### src/rtl/kernel_ctrl.sv
// Sequencer for the sliding-window kernel: joins the per-row line-buffer streams,
// tracks column/band position over a frame and strobes complete in-image windows.
module kernel_ctrl #(
  parameter int unsigned BLOCK_WIDTH  = 3,
  parameter int unsigned BLOCK_HEIGHT = 3,
  parameter int unsigned IMG_WIDTH    = 64,
  parameter int unsigned IMG_HEIGHT   = 48,
  parameter int unsigned COL_W        = $clog2(IMG_WIDTH),
  parameter int unsigned ROW_W        = $clog2(IMG_HEIGHT)
) (
  input  logic                    clk,
  input  logic                    rst,
  input  logic                    start,
  input  logic [BLOCK_HEIGHT-1:0] row_valid,
  output logic [BLOCK_HEIGHT-1:0] row_ready,
  output logic [BLOCK_HEIGHT-1:0] kernel_in_valid,
  input  logic [BLOCK_HEIGHT-1:0] kernel_in_ready,
  output logic                    win_valid,
  input  logic                    win_ready,
  output logic [COL_W-1:0]        win_x,
  output logic [ROW_W-1:0]        win_y,
  output logic                    busy,
  output logic                    frame_done
);

  localparam int unsigned LAST_COL  = IMG_WIDTH - 1;
  localparam int unsigned LAST_BAND = IMG_HEIGHT - BLOCK_HEIGHT;
  localparam int unsigned WARM_COLS = BLOCK_WIDTH - 1;

  typedef enum logic [1:0] {
    IDLE  = 2'd0,
    RUN   = 2'd1,
    DRAIN = 2'd2
  } state_t;

  state_t           state;
  logic [COL_W-1:0] col;
  logic [ROW_W-1:0] band;

  logic all_valid;
  logic stall;
  logic feed;
  logic fire;
  logic last_col;
  logic last_fire;
  logic win_ok;

  // Join: lanes only advance when every row has data and every kernel lane accepts.
  assign all_valid = &row_valid;
  assign stall     = win_valid && !win_ready;
  assign feed      = (state == RUN) && all_valid && !stall;
  assign fire      = feed && (&kernel_in_ready);
  assign last_col  = (col == COL_W'(LAST_COL));
  assign last_fire = fire && last_col && (band == ROW_W'(LAST_BAND));
  assign win_ok    = (col >= COL_W'(WARM_COLS));

  assign kernel_in_valid = {BLOCK_HEIGHT{feed}};
  assign row_ready       = {BLOCK_HEIGHT{fire}};

  always_ff @(posedge clk) begin
    if (rst) begin
      state      <= IDLE;
      col        <= '0;
      band       <= '0;
      win_valid  <= 1'b0;
      win_x      <= '0;
      win_y      <= '0;
      busy       <= 1'b0;
      frame_done <= 1'b0;
    end else begin
      frame_done <= 1'b0;

      case (state)
        IDLE: begin
          if (start) begin
            state <= RUN;
            busy  <= 1'b1;
            col   <= '0;
            band  <= '0;
          end
        end
        RUN: begin
          if (fire) begin
            if (last_col) begin
              col  <= '0;
              band <= last_fire ? '0 : band + ROW_W'(1);
            end else begin
              col <= col + COL_W'(1);
            end
          end
          if (last_fire) begin
            state <= DRAIN;
          end
        end
        DRAIN: begin
          // Wait for the final window to be taken before reporting the frame done.
          if (!win_valid || win_ready) begin
            state      <= IDLE;
            busy       <= 1'b0;
            frame_done <= 1'b1;
          end
        end
        default: begin
          state <= IDLE;
          busy  <= 1'b0;
        end
      endcase

      // Window strobe lines up with the kernel's registered output pixels.
      if (fire && win_ok) begin
        win_valid <= 1'b1;
        win_x     <= col - COL_W'(WARM_COLS);
        win_y     <= band;
      end else if (win_ready) begin
        win_valid <= 1'b0;
      end
    end
  end

endmodule

### config.mk
export PLATFORM = asap7
export DESIGN_NAME = kernel_ctrl
export DESIGN_NICKNAME = d
export VERILOG_FILES = /design/src/rtl/kernel_ctrl.sv
export SDC_FILE = /design/constraint.sdc
export NUM_CORES = 1
export LEC_CHECK = 0
export ABC_CLOCK_PERIOD_IN_PS = 483
export BUFFER_PORTS_ARGS = -buffer_cell BUFx2_ASAP7_75t_R
export CORE_ASPECT_RATIO = 2
export CORE_UTILIZATION = 60
export CORNER = BC
export DETAILED_ROUTE_END_ITERATION = 7
export GPL_TIMING_DRIVEN = 0
export PLACE_DENSITY = 0.86
export SLEW_MARGIN = 20
export SYNTH_ARGS = -nofsm -noshare
export SYNTH_HDL_FRONTEND = slang
export SYNTH_SLANG_ARGS = --single-unit
### constraint.sdc
# times in ps, capacitances in fF
create_clock -name clk -period 483 [get_ports clk]
set_input_delay 96.6 -clock clk [delete_from_list [all_inputs] [get_ports clk]]
set_output_delay 96.6 -clock clk [all_outputs]
set_load 5 [all_outputs]
==> results of run 1 <==
## cells by family (layout without fill, tap and decap cells)
logic type,after synthesis,in the layout
buffers and inverters,43,80
AO/OA/AOI/OAI,42,42
flip-flops,29,29
XOR/XNOR,4,4
AND/OR/NAND/NOR,55,55
## sequential cells by signal, indices dropped and copies added, names as in the netlist
name / cells
band: 6
busy: 1
col: 6
frame_done: 1
state: 2
win_valid: 1
win_x: 6
win_y: 6
## layout by cell type (no fill, tap or decap), drive strengths merged, types with 2 or more instances in the layout
cell type,Yosys,final
OA21,7,7
OAI21,8,8
NAND2,13,13
DFFHQN,29,29
BUF,16,53
AOI21,8,8
AO21,5,5
OR5,2,2
AND5,4,4
XNOR2,4,4
AND2,8,8
OA211,12,12
AND4,3,3
AND3,12,12
INV,27,27
NOR2,5,5
NAND3,2,2
OR3,4,4
## power by group through the flow
stage	clock network (W)	logic (W)	registers (W)
after floorplan	0	0.00000785	0.0000944
after global placement	0	0.0000107	0.0000944
after detailed placement	0	0.0000108	0.0000945
after CTS	0.0000699	0.0000109	0.0000908
after global routing	0.0000726	0.0000113	0.0000908
final	0.0000699	0.0000109	0.0000908
## synthesized netlist by cell type
library cell | count | area share, %
NAND2x1 | 13 | 5.1
BUFx3 | 5 | 2.0
OA211x2 | 12 | 6.3
XNOR2x2 | 4 | 2.9
DFFHQNx1 | 29 | 38
OR5x1 | 2 | 1.0
OAI21x1 | 8 | 4.2
NOR2x1 | 5 | 2.0
BUFx4f | 1 | 0.52
AND2x2 | 7 | 2.8
AND3x1 | 11 | 4.3
AND3x2 | 1 | 0.46
AND4x2 | 1 | 0.52
AND2x6 | 1 | 0.79
BUFx12f | 2 | 2.4
NAND3x1 | 2 | 1.4
AO32x1 | 1 | 0.52
BUFx2 | 8 | 2.6
AND5x2 | 1 | 1.3
INVx2 | 1 | 0.26
OR2x4 | 1 | 0.52
AND4x1 | 2 | 0.92
OA21x2 | 7 | 3.2
OR3x2 | 1 | 0.46
AND5x1 | 3 | 1.6
NOR3x1 | 1 | 0.72
INVx1 | 26 | 5.1
AO221x2 | 1 | 0.72
OR3x1 | 3 | 1.2
AO21x1 | 5 | 2.0
AOI21x1 | 8 | 4.2
## cell type report
type | count | area (um^2) | share of cell area, %
Sequential cell | 29 | 8.456 | 31.33
Inverter | 27 | 1.196 | 4.430
Timing Repair Buffer | 29 | 2.114 | 7.834
Buffer | 16 | 1.662 | 6.159
Clock buffer | 8 | 0.8311 | 3.079
Multi-Input combinational cell | 101 | 10.92 | 40.46
Tap cell | 62 | 1.808 | 6.699
## worst min path at each step
stage	start	end	slack, ps	cells past startpoint
after floorplan	state[0]$_SDFFE_PP0P_	frame_done$_SDFF_PP0_	45	1
after global placement	state[0]$_SDFFE_PP0P_	frame_done$_SDFF_PP0_	47	1
after detailed placement	state[0]$_SDFFE_PP0P_	frame_done$_SDFF_PP0_	49	1
after CTS	state[0]$_SDFFE_PP0P_	frame_done$_SDFF_PP0_	49	1
after global routing	state[0]$_SDFFE_PP0P_	frame_done$_SDFF_PP0_	51	1
final	state[0]$_SDFFE_PP0P_	frame_done$_SDFF_PP0_	49	1
## per-stage QoR
step | instance area [um^2] | power, W | setup WS [ps] | hold slack [ps] | utilization [%]
after global routing | 26.99 | 0.0001746 | 152.2 | 51.04 | 75.58
after detailed placement | 26.16 | 0.0001053 | 156.4 | 48.96 | 73.25
final | 26.99 | 0.0001716 | 154.6 | 49.01 | 75.58
after floorplan | 22.23 | 0.0001022 | 185.1 | 44.62 | -
after CTS | 26.99 | 0.0001716 | 156.4 | 49.09 | 75.58
after global placement | 26.16 | 0.0001051 | 158.2 | 47.16 | 73.25
## per-layer routing
metal  track usage, %  wire [um]  up-vias
M7                  0          0        -
M1                  -          -      648
M4              3.309         33       15
M2              11.71        123      817
M3              17.24        210       72
M5              2.745         14        0
M6                  0          0        0
## worst max-delay path: stages
cell     delay (ps)
BUFx2            11
OA211x2          20
AND5x2           34
BUFx12f          18
BUFx12f          15
BUFx2            14
BUFx2            18
==> flow_summary.json, run 1 <==
{
  "synth.distinct_cells": 31,
  "root_buffer": "BUFx2",
  "synth-seq-cells": 29,
  "internal-power_w": 0.0001326,
  "start_util_pct": 62.27,
  "status": "completed",
  "drt-total-wl_um": 382,
  "clk_pin_slew_ps": 21,
  "rsz0062_at_grt": "no",
  "crit_type": "input pin to primary output",
  "grtUsageTotal_pct": 7.283,
  "post-dp-hpwl_um": 323,
  "synth-xor-area-share_pct": 2.885,
  "hold_viol": 0,
  "syn-cell-area_um2": 22.24,
  "fillers": 191,
  "antenna_cells": 0,
  "hold_class": "flip-flop to flip-flop",
  "r2r_cells": 6,
  "final-max-slew-violation-count": 0,
  "post_cts_resized": 0,
  "areaGrowthSynthToFinish_pct": 21.37,
  "synth-seq-area-share_pct": 38.03,
  "fin_tns_setup_ps": 0,
  "pin_count": 31,
  "routabilityCongestion": 0.5239,
  "p_clk_share_pct": 40.7,
  "vdd.ir_drop.worst_v": 0.003455,
  "drt_iter0_markers": 22,
  "wire_per_inst_um": 1.404,
  "cp-startpoint": "win_ready",
  "rows": 31,
  "fin_cells": 272,
  "firstDrtPassIters": 4,
  "clock_latency_ps": 36,
  "ys_warn_count": 1,
  "ctsHoldBuffers": 0,
  "worst_pin_slew_ps": 42.47,
  "grt_pass1_vias": 1518,
  "critPathMaxFanout": 12,
  "syn_area_per_cell_um2": 0.1285,
  "swShare_pct": 22.69,
  "dp.cells": 264,
  "maxSlewHeadroom_pct": 86.73,
  "worst_clock_skew_ps": 3.012,
  "synth_compound_area_share_pct": 21.11,
  "synthSimpleGateAreaFrac_pct": 25.11,
  "grt_pass1_wl_um": 639,
  "critPathLaunchType": "input pin",
  "post-route-period-util_pct": 67.99,
  "synthCells": 173,
  "grt_start_max_net_pins": 13,
  "dieHeight_um": 10.61,
  "endpoint": "row_ready[2]",
  "drive_gt1_share_pct": 43.33,
  "powerDensity_nw_per_um2": 6357,
  "gr-total-overflow": 0,
  "synthAdderAreaFrac_pct": 0,
  "final_nets": 219,
  "power_leakage_nw": 18.05,
  "p_switching_w": 0.00003892,
  "cts_sinks": 29,
  "fmax_mhz": 3045,
  "combPwrFrac_pct": 6.3,
  "cts_tree": "done",
  "die_w_um": 6.304,
  "synth_comb_area_leader": "simple AND/OR/NAND/NOR gates",
  "drc": 0,
  "vias": 1552,
  "clock_path_buffers": 2,
  "cap_violations": 0,
  "core_area_um2": 35.71,
  "detail-route-antenna-nets": 0,
  "setup-violations-final": 0,
  "io_buffers": 29,
  "worstSetupEndpointType": "primary output",
  "htreeDepth": 2,
  "rrSetupSlack_ps": 292,
  "post-route-min-period_ps": 328.4,
  "numCtsBuffers": 5,
  "via_per_inst": 5.706,
  "syn-num-nets": 183,
  "die_area_um2": 66.87,
  "r2r-start": "state[0]$_SDFFE_PP0P_",
  "arrival_ps": 232,
  "required_ps": 386,
  "r2r-end": "col[5]$_SDFFE_PP0P_",
  "seqPwrFrac_pct": 52.9,
  "cts_setup_buffers": 0
}
(Power assumes the default switching activity.)
==> inputs of run 2 (changes only) <==
ABC_CLOCK_PERIOD_IN_PS = 280   (was 483)
CORE_UTILIZATION = 50   (was 60)
PLACE_DENSITY = 0.77   (was 0.86)
clock period = 280 ps   (was 483 ps; I/O delays follow)
==> flow_summary.json, run 2 (synthesis gave the netlist of run 1 again) <==
{
  "vdd.ir_drop.worst_v": 0.004602,
  "clk_pin_slew_ps": 21,
  "final_nets": 219,
  "firstDrtPassIters": 2,
  "fmax_mhz": 3787,
  "min_to": "band[1]$_SDFFE_PP0P_",
  "antenna_cells": 0,
  "pin_count": 31,
  "core_area_um2": 42.63,
  "htreeDepth": 2,
  "hold_viol": 0,
  "whs_path_depth": 2,
  "via_per_inst": 5.683,
  "worst_pin_slew_ps": 42.87,
  "fin_cells": 278,
  "routabilityCongestion": 0.5130,
  "fin_tns_setup_ps": 0,
  "r2r-start": "state[0]$_SDFFE_PP0P_",
  "required_ps": 224,
  "io_buffers": 29,
  "grtUsageTotal_pct": 7.141,
  "clock_path_buffers": 2,
  "drive_gt1_share_pct": 43.33,
  "fillers": 246,
  "drt-total-wl_um": 423,
  "final_cell_mix": "43 x BUFx2, 29 x DFFHQNx1, 26 x INVx1",
  "ctsHoldBuffers": 0,
  "dr_wl_m4_um": 21,
  "setup_ws_ps": 15.92,
  "r2r-end": "col[5]$_SDFFE_PP0P_",
  "post-route-period-util_pct": 94.31,
  "die_area_um2": 76.75,
  "max_stage_delay_ps": 48,
  "topRoutingLayerUsed": "M5",
  "cpMaxStageDelayCell": "DFFHQNx1",
  "grt_start_max_net_pins": 13,
  "numCtsBuffers": 5,
  "dieHeight_um": 11.43,
  "setup-violations-final": 0,
  "cts_tree": "done",
  "wire_per_inst_um": 1.522,
  "post-route-min-period_ps": 264.1,
  "drt-m2-wl_um": 117,
  "status": "completed",
  "r2r_cells": 6,
  "powerDensity_nw_per_um2": 11250,
  "dp_slack_ps": 34.72,
  "rrSetupSlack_ps": 86,
  "crit_type": "flip-flop to primary output",
  "vias": 1580,
  "cts_sinks": 29,
  "hold-worst-slack_ps": 32.34,
  "final-max-slew-violation-count": 0,
  "grt_pass1_wl_um": 691,
  "maxSlewHeadroom_pct": 86.60,
  "root_buffer": "BUFx2",
  "areaGrowthSynthToFinish_pct": 22.49,
  "gr-total-overflow": 0,
  "cap_violations": 0,
  "drc": 0,
  "start_util_pct": 52.16,
  "post-dp-hpwl_um": 345.3,
  "power_leakage_nw": 18.15,
  "hold_class": "input pin to flip-flop",
  "critPathLaunchType": "flip-flop",
  "critPathMaxFanout": 12,
  "cp_cell_sequence": "INVx2 > AND5x2 > BUFx12f > BUFx12f > BUFx2 > BUFx2",
  "worstSetupEndpointType": "primary output",
  "arrival_ps": 208,
  "die_w_um": 6.715,
  "dr_wl_m3_um": 256,
  "rsz0062_at_grt": "no",
  "dp.cells": 270,
  "rows": 34,
  "holdCritStartpoint": "rst",
  "final_common_cell": "BUFx2",
  "detail-route-antenna-nets": 0,
  "grt_pass1_vias": 1599,
  "drt_iter0_markers": 12,
  "cts_setup_buffers": 0,
  "worst_clock_skew_ps": 2.813,
  "post_cts_resized": 0,
  "clock_latency_ps": 37
}
-- run 2: power breakdown --
group | leakage (nW) | internal, W | switching, W | total, W
sequential | 4.77 | 0.000156 | 0.000000845 | 0.000157
combinational | 12.7 | 0.00000799 | 0.0000109 | 0.0000189
clock | 0.718 | 0.0000764 | 0.0000544 | 0.000131
total | 18.1 | 0.000240 | 0.0000662 | 0.000306
-- run 2: worst max-delay path, delay by kind of cell, from the launching register on --
kind / cells / cell delay [ps]
buf+inv: 5 / 84
flops: 1 / 48
simple gates: 1 / 34
-- run 2: worst max-delay path by stage --
stage                           start            to  slack, ps  cells after the start
2_1_floorplan            row_valid[0]  row_ready[0]         63                      5
3_3_place_gp                win_ready  row_ready[0]         36                      7
3_5_place_dp                win_ready  row_ready[1]         35                      7
4_1_cts        win_valid$_SDFFE_PP0P_  row_ready[1]         17                      6
5_1_grt         state[0]$_SDFFE_PP0P_  row_ready[0]          9                      6
6_report        state[0]$_SDFFE_PP0P_  row_ready[1]         16                      6
-- run 2: metrics by stage --
| step | cell area, um^2 | power (W) | utilization (%) |
|---|---|---|---|
| finish | 27.24 | 0.0003063 | 63.89 |
| global route | 27.24 | 0.0003129 | 63.89 |
| CTS | 27.24 | 0.0003068 | 63.89 |
| detailed placement | 26.33 | 0.0001818 | 61.76 |
| global placement | 26.33 | 0.0001813 | 61.76 |
| floorplan | 22.23 | 0.0001763 | - |
-- run 2: layout make-up --
| cell class | instances | area [um^2] | share of cell area [%] |
|---|---|---|---|
| multi-input cells | 101 | 10.92 | 40.10 |
| flip-flops and latches | 29 | 8.456 | 31.05 |
| repair buffers | 29 | 2.114 | 7.762 |
| well taps | 68 | 1.983 | 7.281 |
| plain buffers | 16 | 1.662 | 6.103 |
| inverters | 27 | 1.196 | 4.390 |
| clock buffers | 8 | 0.9040 | 3.319 |
-- run 2: metal layers --
layer	global-route usage, %	vias up
M7	0	-
M6	0	0
M5	3.353	0
M4	2.331	35
M3	17.05	73
M2	11.15	824
M1	-	648
==> inputs of run 3 (changes only) <==
==> constraint.sdc (replaced) <==
# times in ps, capacitances in fF
create_clock -name clk -period 280 [get_ports clk]
set_input_delay 14 -clock clk [delete_from_list [all_inputs] [get_ports clk]]
set_output_delay 14 -clock clk [all_outputs]
set_load 5 [all_outputs]
==> flow_summary.json, run 3 (synthesis gave the netlist of run 1 again) <==
{
  "arrival_ps": 208,
  "rsz0062_at_grt": "no",
  "start_util_pct": 52.16,
  "routabilityCongestion": 0.5130,
  "fmax_mhz": 4503,
  "setup-violations-final": 0,
  "root_buffer": "BUFx2",
  "detail-route-antenna-nets": 0,
  "status": "completed",
  "vias": 1607,
  "via_per_inst": 5.739,
  "gr-total-overflow": 0,
  "htreeDepth": 2,
  "rows": 34,
  "clock_latency_ps": 37,
  "fin_tns_setup_ps": 0,
  "max_stage_delay_ps": 48,
  "grtUsageTotal_pct": 7.150,
  "cap_violations": 0,
  "worstSetupEndpointType": "primary output",
  "cp-startpoint": "state[0]$_SDFFE_PP0P_",
  "core_area_um2": 42.63,
  "grt_start_max_net_pins": 13,
  "final-max-slew-violation-count": 0,
  "vdd.ir_drop.worst_v": 0.004604,
  "hold-worst-slack_ps": 1.451,
  "final_nets": 221,
  "r2r-start": "state[0]$_SDFFE_PP0P_",
  "numCtsBuffers": 5,
  "drc": 0,
  "worst_clock_skew_ps": 2.939,
  "critPathMaxFanout": 12,
  "worst_pin_slew_ps": 42.83,
  "grt_pass1_vias": 1595,
  "cts_tree": "done",
  "cts_sinks": 29,
  "drt-total-wl_um": 424,
  "die_w_um": 6.715,
  "post_cts_resized": 0,
  "holdCritStartpoint": "rst",
  "final_common_cell": "BUFx2",
  "fin_cells": 280,
  "clk_pin_slew_ps": 21,
  "clock_path_buffers": 2,
  "post-dp-hpwl_um": 345.3,
  "final_cell_mix": "45 x BUFx2, 29 x DFFHQNx1, 26 x INVx1",
  "areaGrowthSynthToFinish_pct": 23.14,
  "power_leakage_nw": 18.23,
  "hold_viol": 0,
  "cp_cell_sequence": "INVx2 > AND5x2 > BUFx12f > BUFx12f > BUFx2 > BUFx2",
  "required_ps": 266,
  "powerDensity_nw_per_um2": 11210,
  "dieHeight_um": 11.43,
  "post-route-period-util_pct": 79.32,
  "grt_pass1_wl_um": 693,
  "post-route-min-period_ps": 222.1,
  "cpMaxStageDelayCell": "DFFHQNx1",
  "hold_class": "input pin to flip-flop",
  "drive_gt1_share_pct": 43.87,
  "pin_count": 31,
  "maxSlewHeadroom_pct": 86.62,
  "firstDrtPassIters": 2,
  "io_buffers": 29,
  "die_area_um2": 76.75,
  "drt_iter0_markers": 25,
  "antenna_cells": 0,
  "critPathLaunchType": "flip-flop",
  "wire_per_inst_um": 1.514,
  "dp.cells": 270,
  "crit_type": "flip-flop to primary output"
}
==> run 3: cell count changes in the layout (fill, tap and decap cells not counted) <==
| cell | previous run | this run |
|---|---|---|
| BUFx2 | 43 | 45 |
==> run 3: cell type report <==
class	instances	area (um^2)
fill	245	15.25
multi-input combinational	101	10.92
tap	68	1.983
buffer	16	1.662
inverter	27	1.196
clock buffer	8	0.9040
sequential	29	8.456
timing repair buffer	31	2.260
==> run 3: worst paths after layout <==
check	cells past startpoint	to	slack, ps
hold / removal	3	band[1]$_SDFFE_PP0P_	1
hold reg to reg	1	frame_done$_SDFF_PP0_	48
setup reg to reg	6	col[5]$_SDFFE_PP0P_	86
setup / recovery	6	row_ready[1]	58
==> run 3: through the flow <==
| stage | cell area, um^2 | worst slack (ps) | total power [W] | util (%) |
|---|---|---|---|---|
| after floorplan | 22.23 | 93.65 | 0.0001763 | - |
| after global placement | 26.33 | 88.29 | 0.0001813 | 61.76 |
| after detailed placement | 26.33 | 86.82 | 0.0001818 | 61.76 |
| after CTS | 27.31 | 59.35 | 0.0003071 | 64.06 |
| after global routing | 27.38 | 51.02 | 0.0003136 | 64.23 |
| final | 27.38 | 57.91 | 0.0003070 | 64.23 |
==> run 3: power breakdown <==
group          internal [W]  switching [W]
clock network     0.0000764      0.0000545
logic            0.00000845      0.0000111
registers          0.000156    0.000000845
==> run 3: worst max-delay path, delay by kind of cell, from the launching register on <==
| kind | cells | cell delay (ps) |
|---|---|---|
| buf+inv | 5 | 84 |
| flops | 1 | 48 |
| simple gates | 1 | 34 |
==> run 3: repair_timing <==
item,in CTS,in global routing
setup buffers,0,0
hold buffers,1,1
endpoints found under the hold margin,4,1
==> run 3: routing by layer <==
layer	up-vias	wire, um	GRT usage, %
M1	652	-	-
M2	849	119	11.15
M3	71	257	17.12
M4	35	21	2.388
M5	0	25	3.248
M6	0	0	0
M7	-	0	0
